File: src/rtl/regfile_wr_arbiter.sv
// Round-robin arbiter sharing one register-file write port between NREQ writeback requesters.
// Latency: grant is combinational in the request cycle; wen/waddr/wdata follow one cycle later.
// Backpressure: stall, reset or the INIT hold withhold every req_ready; requesters hold until granted.
module regfile_wr_arbiter #(
    parameter int NREQ     = 3,
    parameter int ASIZE    = 4,
    parameter int DSIZE    = 16,
    parameter int INIT_CYC = 2
) (
    input  logic                   clk,
    input  logic                   rst,
    input  logic                   stall,
    input  logic [NREQ-1:0]        req_valid,
    input  logic [NREQ*ASIZE-1:0]  req_addr,
    input  logic [NREQ*DSIZE-1:0]  req_data,
    output logic [NREQ-1:0]        req_ready,
    output logic                   wen,
    output logic [ASIZE-1:0]       waddr,
    output logic [DSIZE-1:0]       wdata,
    output logic                   busy
);

    // Pointer width covers indices 0..NREQ-1; counter width covers 0..INIT_CYC.
    localparam int PW = (NREQ > 1) ? $clog2(NREQ) : 1;
    localparam int CW = (INIT_CYC > 0) ? $clog2(INIT_CYC + 1) : 1;

    localparam logic [0:0] ST_INIT = 1'b0;
    localparam logic [0:0] ST_RUN  = 1'b1;

    // With no start-up hold, reset lands directly in RUN.
    localparam logic [0:0] ST_RESET = (INIT_CYC == 0) ? ST_RUN : ST_INIT;

    logic [0:0]       state;
    logic [CW-1:0]    init_cnt;
    logic [PW-1:0]    ptr;

    logic             arb_en;
    logic             grant_any;
    logic [PW-1:0]    grant_idx;
    logic [NREQ-1:0]  grant_oh;
    logic [ASIZE-1:0] sel_addr;
    logic [DSIZE-1:0] sel_data;

    logic             wen_q;
    logic [ASIZE-1:0] waddr_q;
    logic [DSIZE-1:0] wdata_q;

    // Index reached by stepping 'off' places up from 'base', wrapping at NREQ-1 -> 0.
    function automatic logic [PW-1:0] wrap_idx(input logic [PW-1:0] base, input int off);
        int s;
        s = int'(base) + off;
        if (s >= NREQ) begin
            s = s - NREQ;
        end
        return PW'(s);
    endfunction

    // Grants are only offered in RUN, outside reset and while not stalled.
    assign arb_en = (state == ST_RUN) && !rst && !stall;

    // Round-robin search: first valid requester at or above ptr, wrapping; depends only on valid bits.
    always_comb begin
        grant_any = 1'b0;
        grant_idx = '0;
        for (int k = 0; k < NREQ; k++) begin
            if (arb_en && !grant_any && req_valid[wrap_idx(ptr, k)]) begin
                grant_any = 1'b1;
                grant_idx = wrap_idx(ptr, k);
            end
        end
    end

    // One-hot ready vector from the winning index; all zero when nobody wins.
    always_comb begin
        grant_oh = '0;
        if (grant_any) begin
            grant_oh[grant_idx] = 1'b1;
        end
    end

    assign req_ready = grant_oh;

    // Address and data of the winner, captured into the write-port registers on transfer.
    assign sel_addr = req_addr[grant_idx*ASIZE +: ASIZE];
    assign sel_data = req_data[grant_idx*DSIZE +: DSIZE];

    // Start-up FSM: count INIT_CYC cycles in INIT, then stay in RUN until reset.
    always_ff @(posedge clk) begin
        if (rst) begin
            state    <= ST_RESET;
            init_cnt <= '0;
        end else begin
            case (state)
                ST_INIT: begin
                    init_cnt <= init_cnt + 1'b1;
                    if (int'(init_cnt) == INIT_CYC - 1) begin
                        state <= ST_RUN;
                    end
                end
                default: begin
                    state <= ST_RUN;
                end
            endcase
        end
    end

    // Round-robin pointer moves just past the index that transferred, else holds.
    always_ff @(posedge clk) begin
        if (rst) begin
            ptr <= '0;
        end else if (grant_any) begin
            if (int'(grant_idx) == NREQ - 1) begin
                ptr <= '0;
            end else begin
                ptr <= grant_idx + 1'b1;
            end
        end
    end

    // Write-port registers: pulse wen for one cycle per transfer; addr/data hold between writes.
    always_ff @(posedge clk) begin
        if (rst) begin
            wen_q   <= 1'b0;
            waddr_q <= '0;
            wdata_q <= '0;
        end else begin
            wen_q <= grant_any;
            if (grant_any) begin
                waddr_q <= sel_addr;
                wdata_q <= sel_data;
            end
        end
    end

    // A write registered just before reset is squashed while rst is high so it never reaches the file.
    assign wen   = wen_q & ~rst;
    assign waddr = waddr_q;
    assign wdata = wdata_q;

    assign busy  = rst || (state == ST_INIT);

endmodule

File: config.mk
export PLATFORM = ihp-sg13g2
export DESIGN_NAME = regfile_wr_arbiter
export DESIGN_NICKNAME = d
export VERILOG_FILES = /design/src/rtl/regfile_wr_arbiter.sv
export SDC_FILE = /design/constraint.sdc
export NUM_CORES = 1
export LEC_CHECK = 0
export ABC_AREA = 1
export BUFFER_PORTS_ARGS = -buffer_cell sg13g2_buf_2
export CORE_MARGIN = 22
export CORE_UTILIZATION = 47
export CTS_CLUSTER_SIZE = 6
export DETAILED_ROUTE_END_ITERATION = 8
export MAX_ROUTING_LAYER = Metal4
export PLACE_DENSITY_LB_ADDON = 0.3
export SLEW_MARGIN = 20
export SYNTH_ARGS = -nofsm -noshare
export SYNTH_HDL_FRONTEND = slang
export SYNTH_SLANG_ARGS = --single-unit
File: constraint.sdc
create_clock -name clk -period 1.3 [get_ports clk]
set_input_delay 0.13 -clock clk [delete_from_list [all_inputs] [get_ports clk]]
set_output_delay 0.13 -clock clk [all_outputs]
set_load 0.01 [all_outputs]
# After elaboration in Yosys (flattened, before gate mapping)
# Cells that the tools add are included.
# classes
eq_ne,2
bitwise_logic,3
shifts,2
n_reduce_logical,13
mux,21
addsub,7
magnitude_cmp,8
# op_table
operator,count
48-bit by 7-bit variable part select with 16-bit output,1
2-bit 2-to-1 mux,7
"2-bit by 3-bit < comparator with 1-bit output, second input constant",4
12-bit by 5-bit variable part select with 4-bit output,1
1-bit 2-to-1 mux,9
1-bit logical AND,8
1-bit binary-select mux with 2-bit select,3
"3-bit by 2-bit greater-or-equal comparator with 1-bit output, second input constant",2
"2-bit subtractor, second input constant",3
"2-bit by 1-bit adder with 2-bit output, second input constant",2
"2-bit == test, second input constant",2
1-bit logical NOT,4
"2-bit by 1-bit adder with 3-bit output, second input constant",1
"2-bit by 2-bit adder with 3-bit output, second input constant",1
3-bit 2-to-1 mux,1
1-bit demux with 2-bit select,1
"2-bit by 1-bit greater-or-equal comparator with 1-bit output, second input constant",1
"2-bit greater-or-equal comparator, second input constant",1
1-bit NOT,2
1-bit bitwise AND,1
1-bit logical OR,1
# totals
input_bits,66
elab_cells,62
output_inout_bits,25
ff_bits,26

# Longest topological paths before layout
# Gate-level depths: netlist (run 1).
# depth
ltp_word,19
ltp_mapped,13
ltp_nobuf,13

# Worst setup path after synthesis (run 1)
# Ideal clock, no wire load.
# synth_timing
kind,register -> register
start,reg state
end,reg waddr_q[1] (netlist: waddr[1])
path_buffers,1
period_less_slack_ps,1208
setup_ps,120
stages_incl_launch_ff,11
slack_ps,92
required_ps,1180
arrival_time_ps,1088
path_cell_list,dfrbpq_1 -> nand3b_1 -> nor2_2 -> nand3_1 -> nand2_1 -> nor2b_1 -> inv_2 -> buf_2 -> o21ai_1 -> nor3_1 -> nor2b_1
# synth_via
elab_chain_len,13
word_cells_on_any_way,16
classes_between,shift (1); mux (6); reduce/logical (9)
# synth_lines
element,line_no,text
start: declaration,33,logic [0:0] state;
start signal: assignment,90,state <= ST_RESET;
start signal: assignment,97,state <= ST_RUN;
start signal: assignment,101,state <= ST_RUN;
1-bit logical AND (*) (2 in a row),59,assign arb_en = (state == ST_RUN) && !rst && !stall;
1-bit logical AND,66,"if (arb_en && !grant_any && req_valid[wrap_idx(ptr, k)]) begin"
1-bit 2-to-1 mux,66,
1-bit logical NOT,66,
1-bit logical AND (2 in a row),66,
1-bit 2-to-1 mux,66,
1-bit logical NOT,66,
1-bit logical AND (2 in a row),66,
2-bit 2-to-1 mux,66,
12-bit by 5-bit variable part select with 4-bit output,84,assign sel_addr = req_addr[grant_idx*ASIZE +: ASIZE];
end signal: assignment,129,waddr_q <= sel_addr;
end: declaration,45,logic [ASIZE-1:0] waddr_q;
# Every way passes the cells marked *; elsewhere a longest branch is shown, timed or not.
# A chain may end at the register's enable or synchronous reset.

# Worst setup path in the final report (run 1)
# layout_timing
start,reg ptr[0]
end,out req_ready[0]
# layout_via
elab_chain_len,19
word_cells_on_any_way,36
classes_between,add/sub (5); order compare (5); mux (18); reduce/logical (8)
# layout_lines
element,line_no,text
start: declaration,35,logic [PW-1:0] ptr;
start signal: assignment,115,ptr <= grant_idx + 1'b1;
branches (longest 18 deep; another with 2-bit by 1-bit adder with 3-bit output),--,
3-bit 2-to-1 mux (*),76,if (grant_any) begin
end: declaration,16,"output logic [NREQ-1:0] req_ready,"
# Mark *: on every way between the ends. The select of a mux whose other input is x is not followed.

==> results of run 1 <==
[routing by layer]
metal	vias up	track usage (%)	routed length (um)
Metal1	1029	-	-
Metal2	870	23.86	5406
Metal3	77	10.76	3223
Metal4	0	0.2633	479
Metal5	-	-	0
[where the power goes]
group | internal, mW | total, mW | switching (mW)
Sequential | 1.21 | 1.25 | 0.0372
Combinational | 0.304 | 0.560 | 0.256
Clock | 0.147 | 0.321 | 0.174
[final cells by class]
type	count	area share [%]
Multi-Input combinational cell	169	33.42
Timing Repair Buffer	142	31.84
Sequential cell	26	26.53
Tie cell	26	3.914
Inverter	17	2.559
Clock buffer	5	1.505
Clock inverter	2	0.2258
[cell families after synthesis]
group	synth area share (%)
AND/OR/NAND/NOR	41.10
flip-flops	44.46
AO/OA/AOI/OAI	7.283
other	0.2533
buffers and inverters	6.396
XOR/XNOR	0.5066
[worst paths after layout]
path	cells after the start	to	from	slack [ps]
max reg2reg	14	wdata[9]	ptr[0]	-180
min	3	wdata[8]	req_data[8]	100
min reg2reg	2	init_cnt[1]	init_cnt[1]	320
max	12	req_ready[0]	ptr[0]	-220
[worst register-to-register path, stage by stage, from the launching register on]
cell,delay [ps]
dfrbpq_2,220
buf_2,90
nand2_2,70
inv_2,40
nand2_2,30
nand3_1,150
nand2_2,110
nor3_2,60
nor2_2,90
nand3_1,130
buf_4,120
buf_8,90
buf_16,80
nor2_1,60
nor2b_1,40
[timing repair]
| item | CTS | global route |
|---|---|---|
| resized for setup | 67 | 20 |
| pin swaps | 16 | 13 |
| setup buffers | 22 | 8 |
| endpoints found under the setup margin | 24 | 25 |
[cells in the final DEF, fill, tap and decap left out, drive strengths merged, types with 2 or more instances in the layout]
| master | n |
|---|---|
| buf | 147 |
| nor2 | 68 |
| tiehi | 26 |
| dfrbpq | 26 |
| nor3 | 25 |
| nor2b | 24 |
| inv | 19 |
| o21ai | 18 |
| nand2 | 16 |
| nand3 | 9 |
| a21oi | 5 |
| nand2b | 2 |
[registers in the layout, indices dropped and copies added, names as in the netlist]
register  flops
wen_q         1
state         1
init_cnt      2
wdata        16
ptr           2
waddr         4
==> metrics.yaml, run 1 <==
detailed_routing:
  drt_iter0_markers: 114
  routed_wl_um: 9109
  first_pass_iters: 4
  viasPerCell: 5.106
  ant_nets: 0
  vias: 1976
  drc: 0
  wl_per_cell_um: 23.54
global_routing:
  grt_pass1_vias: 1939
  grtUsageTotal_pct: 11.54
  grt-ovfl-total: 0
  antenna_found_initial: 0
  grt_pass1_wl_um: 13090
  grt_start_max_net_pins: 9
placement:
  preCtsSetupSlack_ps: -96.19
  postPlaceCellArea_um2: 4131
  dp_hpwl_um: 6597
  dp_cells: 362
  portBuffers: 90
  routabilityCongestion: 0.6959
timing:
  fin_ws_ps: -216.8
  worst_pin_slew_ps: 159.4
  relSlewSlack_pct: 93.64
  final_hold_viol_count: 0
  grt_setup_unrepaired: "true"
  post-route-period-util_pct: 116.7
  slew_viol_final: 0
  setup_viol: 25
  skew_ps: 3.665
  drv_fanout: 0
  fin_setup_tns_ps: -3852
  whs_ps: 101.1
  period_needed_ps: 1517
  timing.fmax_mhz: 659.3
die:
  taps: 0
  io_pins: 91
  die_h_um: 122.1
  rows: 20
  dieArea_um2: 14900
  coreArea_um2: 5879
  start_util_pct: 48.73
  die_x_um: 122.1
yosys:
  synth_area_leader_cell: "dfrbpq_1"
  synth_area_per_cell_um2: 12.85
  synthTopCellsByArea: "dfrbpq_1, nor2_1, nor3_1, nor2b_1, o21ai_1"
  synthTopCellsByCount: "nor2_1, dfrbpq_1, nor3_1"
  synth_ff_type: "dfrbpq_1"
  synthesis.area_um2: 2865
  yosysMostFrequentCell: "nor2_1"
  synth.distinct_cells: 17
  synth_top_cell_area_share_pct: 44.46
  netlist_instances: 223
  ys_seq_area_share_pct: 44.46
  yosys_warnings: 1
  ys_ff_latch: 26
finish:
  design_area_um2: 4821
  syn2layout_area_growth_pct: 68.27
  stdcell_count: 387
  fill_cells: 235
  diodes: 0
  regArea_um2: 1279
  fin_util_pct: 82.01
  drive_gt1_share_pct: 45.22
  multi_input_area_um2: 1611
  nets: 453
critical_path:
  cpMaxStageDelayCell: "dfrbpq_2"
  start_kind: "flop"
  crit_family: "simple AND/OR/NAND/NOR gates"
  critical_path_buf_inv_count: 5
  crit_type: "reg -> out"
  critPathMaxStageDelay_ps: 220
  arrival_ps: 1390
  crit_chain: "buf_2 -> nand2_2 -> inv_2 -> nand2_2 -> nand3_1 -> nand2_2 -> nor3_2 -> nor2_2 -> nand3_1 -> buf_4 -> inv_4 -> buf_8"
  worst_ep_required_time_ps: 1170
  crit_fanout: 4
  crit_top_cell: "nand2_2"
  worst_setup_path_end_kind: "output port"
power:
  pwr_density_cell_nw_per_um2: 441.9
  p_leak_nw: 109.0
  peakVddDrop_v: 0.004435
  power_mw: 2.131
clocking:
  holdBufCountCts: 0
  worstSkewPairLatency_ps: 190
  cts_tree: "done"
  clk_path_buf_depth: 2
  cts.clk_slew.worst_paths_ps: 50
  cts_buffers: 5
  cts.sinks: 26
  clockRootBuffer: "buf_4"
  htreeDepth: 2
run_status:
  outcome: "finished with violations"
  violations: "setup timing"
worst_hold_path:
  hold_class: "in -> reg"
job:
  maxCapViolCount: 0
(Power assumes the default switching activity.)
==> inputs of run 2 (changes only) <==
--- a/config.mk
+++ b/config.mk
@@ -11,3 +11,2 @@
 export CORE_UTILIZATION = 47
-export CTS_CLUSTER_SIZE = 6
 export DETAILED_ROUTE_END_ITERATION = 8
==> constraint.sdc (replaced) <==
create_clock -name clk -period 1.3 [get_ports clk]
set_input_delay 0.195 -clock clk [delete_from_list [all_inputs] [get_ports clk]]
set_output_delay 0.195 -clock clk [all_outputs]
set_load 0.01 [all_outputs]
==> metrics.yaml, run 2 (synthesis results as in run 1) <==
critical_path:
  cpMaxStageDelayCell: "dfrbpq_2"
  regToRegSetupSlack_ps: -290  # -110 ps
  crit_chain: "nand3b_1 -> buf_2 -> nor2_2 -> nand2_2 -> buf_1 -> nand2_2 -> nor3_2 -> nor2_2 -> nand3_1 -> buf_4 -> inv_4 -> buf_8"
  crit_fanout: 3  # -1
  arrival_ps: 1440  # +50 ps
  crit_family: "simple AND/OR/NAND/NOR gates"
  critPathMaxStageDelay_ps: 190  # -30 ps
  crit_type: "reg -> out"
  start_kind: "flop"
  worst_ep_required_time_ps: 1110  # -60 ps
  worst_setup_path_end_kind: "output port"
  critical_path_buf_inv_count: 5  # unchanged
finish:
  diodes: 0  # unchanged
  nets: 463  # +2.2%
  syn2layout_area_growth_pct: 73.97
  fill_cells: 213  # -9.4%
  drive_gt1_share_pct: 46.10  # +0.88 points
  final_cell_mix: "buf_2, nor2_1, buf_1, nor2_2, tiehi"
  final_common_cell: "buf_2"
  largest_reg_flops: 16  # unchanged
  fin_util_pct: 84.78  # +2.8 points
job:
  maxCapViolCount: 0  # unchanged
clocking:
  clockRootBuffer: "buf_4"
  cts.clk_slew.worst_paths_ps: 50  # about the same
  clk_path_buf_depth: 2  # unchanged
  htreeDepth: 2  # unchanged
  holdBufCountCts: 0  # unchanged
  cts_buffers: 5  # unchanged
  cts.sinks: 26  # unchanged
  worstSkewPairLatency_ps: 200  # about the same
  cts_tree: "done"
global_routing:
  grtUsageTotal_pct: 12.29  # +0.74 points
  grt_start_max_net_pins: 9  # unchanged
  grt-ovfl-total: 0  # unchanged
  grt_pass1_vias: 2069  # +6.7%
  grt_pass1_wl_um: 13850  # +5.8%
  antenna_found_initial: 0  # unchanged
placement:
  portBuffers: 90  # unchanged
  dp_hpwl_um: 6597  # about the same
  routabilityCongestion: 0.6906  # -0.76%
timing:
  slew_viol_final: 0  # unchanged
  period_needed_ps: 1637  # +120.2 ps
  skew_ps: 2.908  # -0.7575 ps
  post-route-period-util_pct: 125.9  # +9.2 points
  worst_pin_slew_ps: 181.9  # +22.50 ps
  fin_setup_tns_ps: -6309  # -2458 ps
  drv_fanout: 0  # unchanged
  whs_ps: 159.8  # +58.61 ps
  grt_setup_unrepaired: "true"
  fin_ws_ps: -337.0  # -120.2 ps
  setup_viol: 25  # unchanged
  final_hold_viol_count: 0  # unchanged
  relSlewSlack_pct: 92.75  # -0.90 points
  timing.fmax_mhz: 610.9  # -7.3%
detailed_routing:
  drt_iter0_markers: 137  # +20%
  wl_per_cell_um: 24.92  # +5.9%
  vias: 2067  # +4.6%
  first_pass_iters: 4  # unchanged
  routed_wl_um: 9892  # +8.6%
  drc: 0  # unchanged
  ant_nets: 0  # unchanged
  viasPerCell: 5.207  # +2.0%
worst_hold_path:
  hold_class: "in -> reg"
die:
  coreArea_um2: 5879  # unchanged
  start_util_pct: 48.73  # unchanged
  taps: 0  # unchanged
  die_h_um: 122.1  # unchanged
  rows: 20  # unchanged
  dieArea_um2: 14900  # unchanged
  io_pins: 91  # unchanged
  die_x_um: 122.1  # unchanged
power:
  pwr_density_cell_nw_per_um2: 434.8  # -1.6%
  p_leak_nw: 103.7  # -4.9%
  peakVddDrop_v: 0.005885  # +33%
  power_mw: 2.167  # +1.7%
run_status:
  outcome: "finished with violations"
  violations: "setup timing"
## run 2: cell types whose count changed in the layout (fill, tap and decap cells not counted)
| cell | change |
|---|---|
| buf_8 | +3 |
| nand2_1 | +1 |
| nor3_2 | -1 |
| buf_1 | +6 |
| inv_8 | -1 |
| nor2_2 | +7 |
| nor3_1 | +1 |
| nor2b_1 | +1 |
| nor2b_2 | -1 |
| nor2_1 | -7 |
| buf_16 | +1 |
| nand2_2 | -1 |
| inv_4 | +1 |
## run 2: path summary, 6_finish.rpt
check               from           end  cells past startpoint
max reg2reg        state      wdata[4]                     15
max                state  req_ready[0]                     12
min          req_addr[1]      waddr[1]                      3
min reg2reg  init_cnt[0]         state                      2
## run 2: power breakdown
group          internal [mW]  switching, mW  total (mW)
clock network          0.147          0.182       0.330
registers               1.21         0.0352        1.25
logic                  0.321          0.269       0.590
## run 2: layout make-up
class | count | area (um2) | share of cell area (%)
Timing Repair Buffer | 152 | 1695 | 34.00
Multi-Input combinational cell | 169 | 1622 | 32.54
Sequential cell | 26 | 1279 | 25.66
Tie cell | 26 | 188.7 | 3.786
Inverter | 17 | 116.1 | 2.330
Clock buffer | 5 | 72.58 | 1.456
Clock inverter | 2 | 10.89 | 0.2184
## run 2: through the flow
stage                     instances  setup WS [ps]  cell area, um2
final                           397         -337.0            4984
after floorplan                 248          33.96            3046
after CTS                       394         -198.0            4785
after global placement          366         -106.0            4140
after detailed placement        366         -173.4            4140
after global routing            397         -463.5            4984
## run 2: per-layer routing
layer   vias to the layer above  wire length (um)  GRT usage, %
Metal1                     1054                 -             -
Metal2                      907              5630         25.28
Metal3                      106              3490         11.16
Metal4                        0               770        0.7900
Metal5                        -                 0             -
## run 2: tightest hold or removal path, delay by kind of cell
kind                   cells  cell delay [ps]
buffers and inverters      1               60
AND/OR/NAND/NOR            2               80
## run 2: what timing repair did
item	CTS	global route
setup endpoints to repair	24	25
pin swaps	12	10
resized for setup	67	34
setup buffers	28	9
==> inputs of run 3 (changes only) <==
BUFFER_PORTS_ARGS = not set   (was -buffer_cell sg13g2_buf_2)
CORE_UTILIZATION = 50   (was 47)
DONT_BUFFER_PORTS = 1   (was not set)
RECOVER_POWER = 100   (was not set)
==> metrics.yaml, run 3 (synthesis results as in run 1) <==
clocking:
  cts_tree: "done"
  cts.clk_slew.worst_paths_ps: 40  # about the same
  cts_buffers: 5  # unchanged
  htreeDepth: 2  # unchanged
  worstSkewPairLatency_ps: 200  # about the same
  clockRootBuffer: "buf_4"
  cts.sinks: 26  # unchanged
  clk_path_buf_depth: 2  # unchanged
critical_path:
  crit_fanout: 4  # +1
  critPathMaxStageDelay_ps: 190  # about the same
  crit_chain: "nand3b_1 -> nor2_2 -> nand3_1 -> buf_1 -> nand3_1 -> nand2_1 -> nor2_2 -> nand3_1 -> buf_2 -> inv_4"
  worst_setup_path_end_kind: "output port"
  crit_top_cell: "nand3_1"
  start_kind: "flop"
  arrival_ps: 1380  # -60 ps
  crit_type: "reg -> out"
  cpMaxStageDelayCell: "dfrbpq_2"
  worst_ep_required_time_ps: 1110  # about the same
timing:
  worst_pin_slew_ps: 185.4  # +3.480 ps
  whs_ps: 48.43  # -111.3 ps
  skew_ps: 2.487  # -0.4213 ps
  fin_ws_ps: -275.0  # +62.01 ps
  period_needed_ps: 1575  # -62.01 ps
  slew_viol_final: 0  # unchanged
  final_hold_viol_count: 0  # unchanged
  post-route-period-util_pct: 121.2  # -4.8 points
  grt_setup_unrepaired: "true"
  fin_setup_tns_ps: -4407  # +1903 ps
  drv_fanout: 0  # unchanged
  timing.fmax_mhz: 634.9  # +3.9%
  relSlewSlack_pct: 92.61  # -0.14 points
  setup_viol: 24  # -4.0%
placement:
  dp_hpwl_um: 5793  # -12%
  portBuffers: 0  # -100%
  routabilityCongestion: 0.6931  # +0.36%
power:
  p_leak_nw: 118.3  # +14%
  peakVddDrop_v: 0.003407  # -42%
  pwr_density_cell_nw_per_um2: 500.3  # +15%
finish:
  drive_gt1_share_pct: 29.15  # -17 points
  diodes: 0  # unchanged
  nets: 361  # -22%
  largest_reg_flops: 16  # unchanged
  final_common_cell: "nor2_1"
  syn2layout_area_growth_pct: 37.62
  final_cell_mix: "nor2_1, buf_1, tiehi, nor2_2, dfrbpq_1"
die:
  dieArea_um2: 14330  # -3.9%
  rows: 19  # -5.0%
  coreArea_um2: 5412  # -7.9%
  die_x_um: 119.7  # -1.9%
  start_util_pct: 52.93  # +4.2 points
  die_h_um: 119.7  # -1.9%
  io_pins: 91  # unchanged
  taps: 0  # unchanged
detailed_routing:
  metal3_length_um: 3000  # -14%
  drc: 0  # unchanged
  routed-wl-metal4_um: 175  # -77%
  first_pass_iters: 4  # unchanged
  vias: 1550  # -25%
  wl_metal2_um: 4574  # -19%
  wl_per_cell_um: 26.27  # +5.4%
  routed_wl_um: 7751  # -22%
  ant_nets: 0  # unchanged
  viasPerCell: 5.254  # +0.92%
  drt_iter0_markers: 83  # -39%
global_routing:
  grt_pass1_wl_um: 10140  # -27%
  antenna_found_initial: 0  # unchanged
  grt-ovfl-total: 0  # unchanged
  grt_pass1_vias: 1496  # -28%
  grtUsageTotal_pct: 9.470  # -2.8 points
  grt_start_max_net_pins: 9  # unchanged
run_status:
  outcome: "finished with violations"
  violations: "setup timing"
job:
  maxCapViolCount: 0  # unchanged
worst_hold_path:
  hold_class: "in -> reg"
-- run 3: worst paths after layout --
path	startpoint	endpoint	slack (ps)	cells after the start
setup / recovery	state	req_ready[0]	-280	10
hold / removal	rst	ptr[1]	50	1
setup reg to reg	state	wdata[8]	-230	13
hold reg to reg	init_cnt[0]	state	320	2
-- run 3: per-stage QoR --
stage,power [mW],util [%],worst slack [ps],cell area [um2],cells
CTS,1.887,64.00,-148.1,3464,283
floorplan,1.460,-,33.96,3046,248
global route,2.054,72.85,-367.7,3943,295
detailed placement,1.554,59.71,-138.1,3231,268
finish,1.972,72.85,-275.0,3943,295
global placement,1.548,59.71,-53.91,3231,268
-- run 3: timing repair --
item                                    in CTS  in global routing
endpoints found under the setup margin      24                 24
hold buffers                                 0                  0
gates cloned                                 0                  0
pin swaps                                    7                 22
setup buffers                               15                 14
gates resized for setup                     23                 70
-- run 3: where the power goes --
part | switching (mW) | internal (mW)
Combinational | 0.184 | 0.199
Clock | 0.166 | 0.147
Sequential | 0.0627 | 1.21
-- run 3: cell type report --
type	instances	area, um2
Fill cell	251	1470
Sequential cell	26	1279
Multi-Input combinational cell	169	1617
Inverter	17	127.0
Tie cell	26	188.7
Clock inverter	2	10.89
Timing Repair Buffer	50	647.7
Clock buffer	5	72.58
-- run 3: routing by layer --
metal   track usage [%]  vias to the layer above  part of all wire [%]
Metal1                -                      849                     -
Metal2            18.22                      667                    59
Metal3            9.912                       34                    39
Metal4           0.1342                        0                   2.3
Metal5                -                        -                     0
-- run 3: critical path, delay by kind of cell, from the launching register on --
kind	cells	cell delay (ps)
buffers and inverters	3	260
DFF	1	190
and+or+nand+nor	7	730
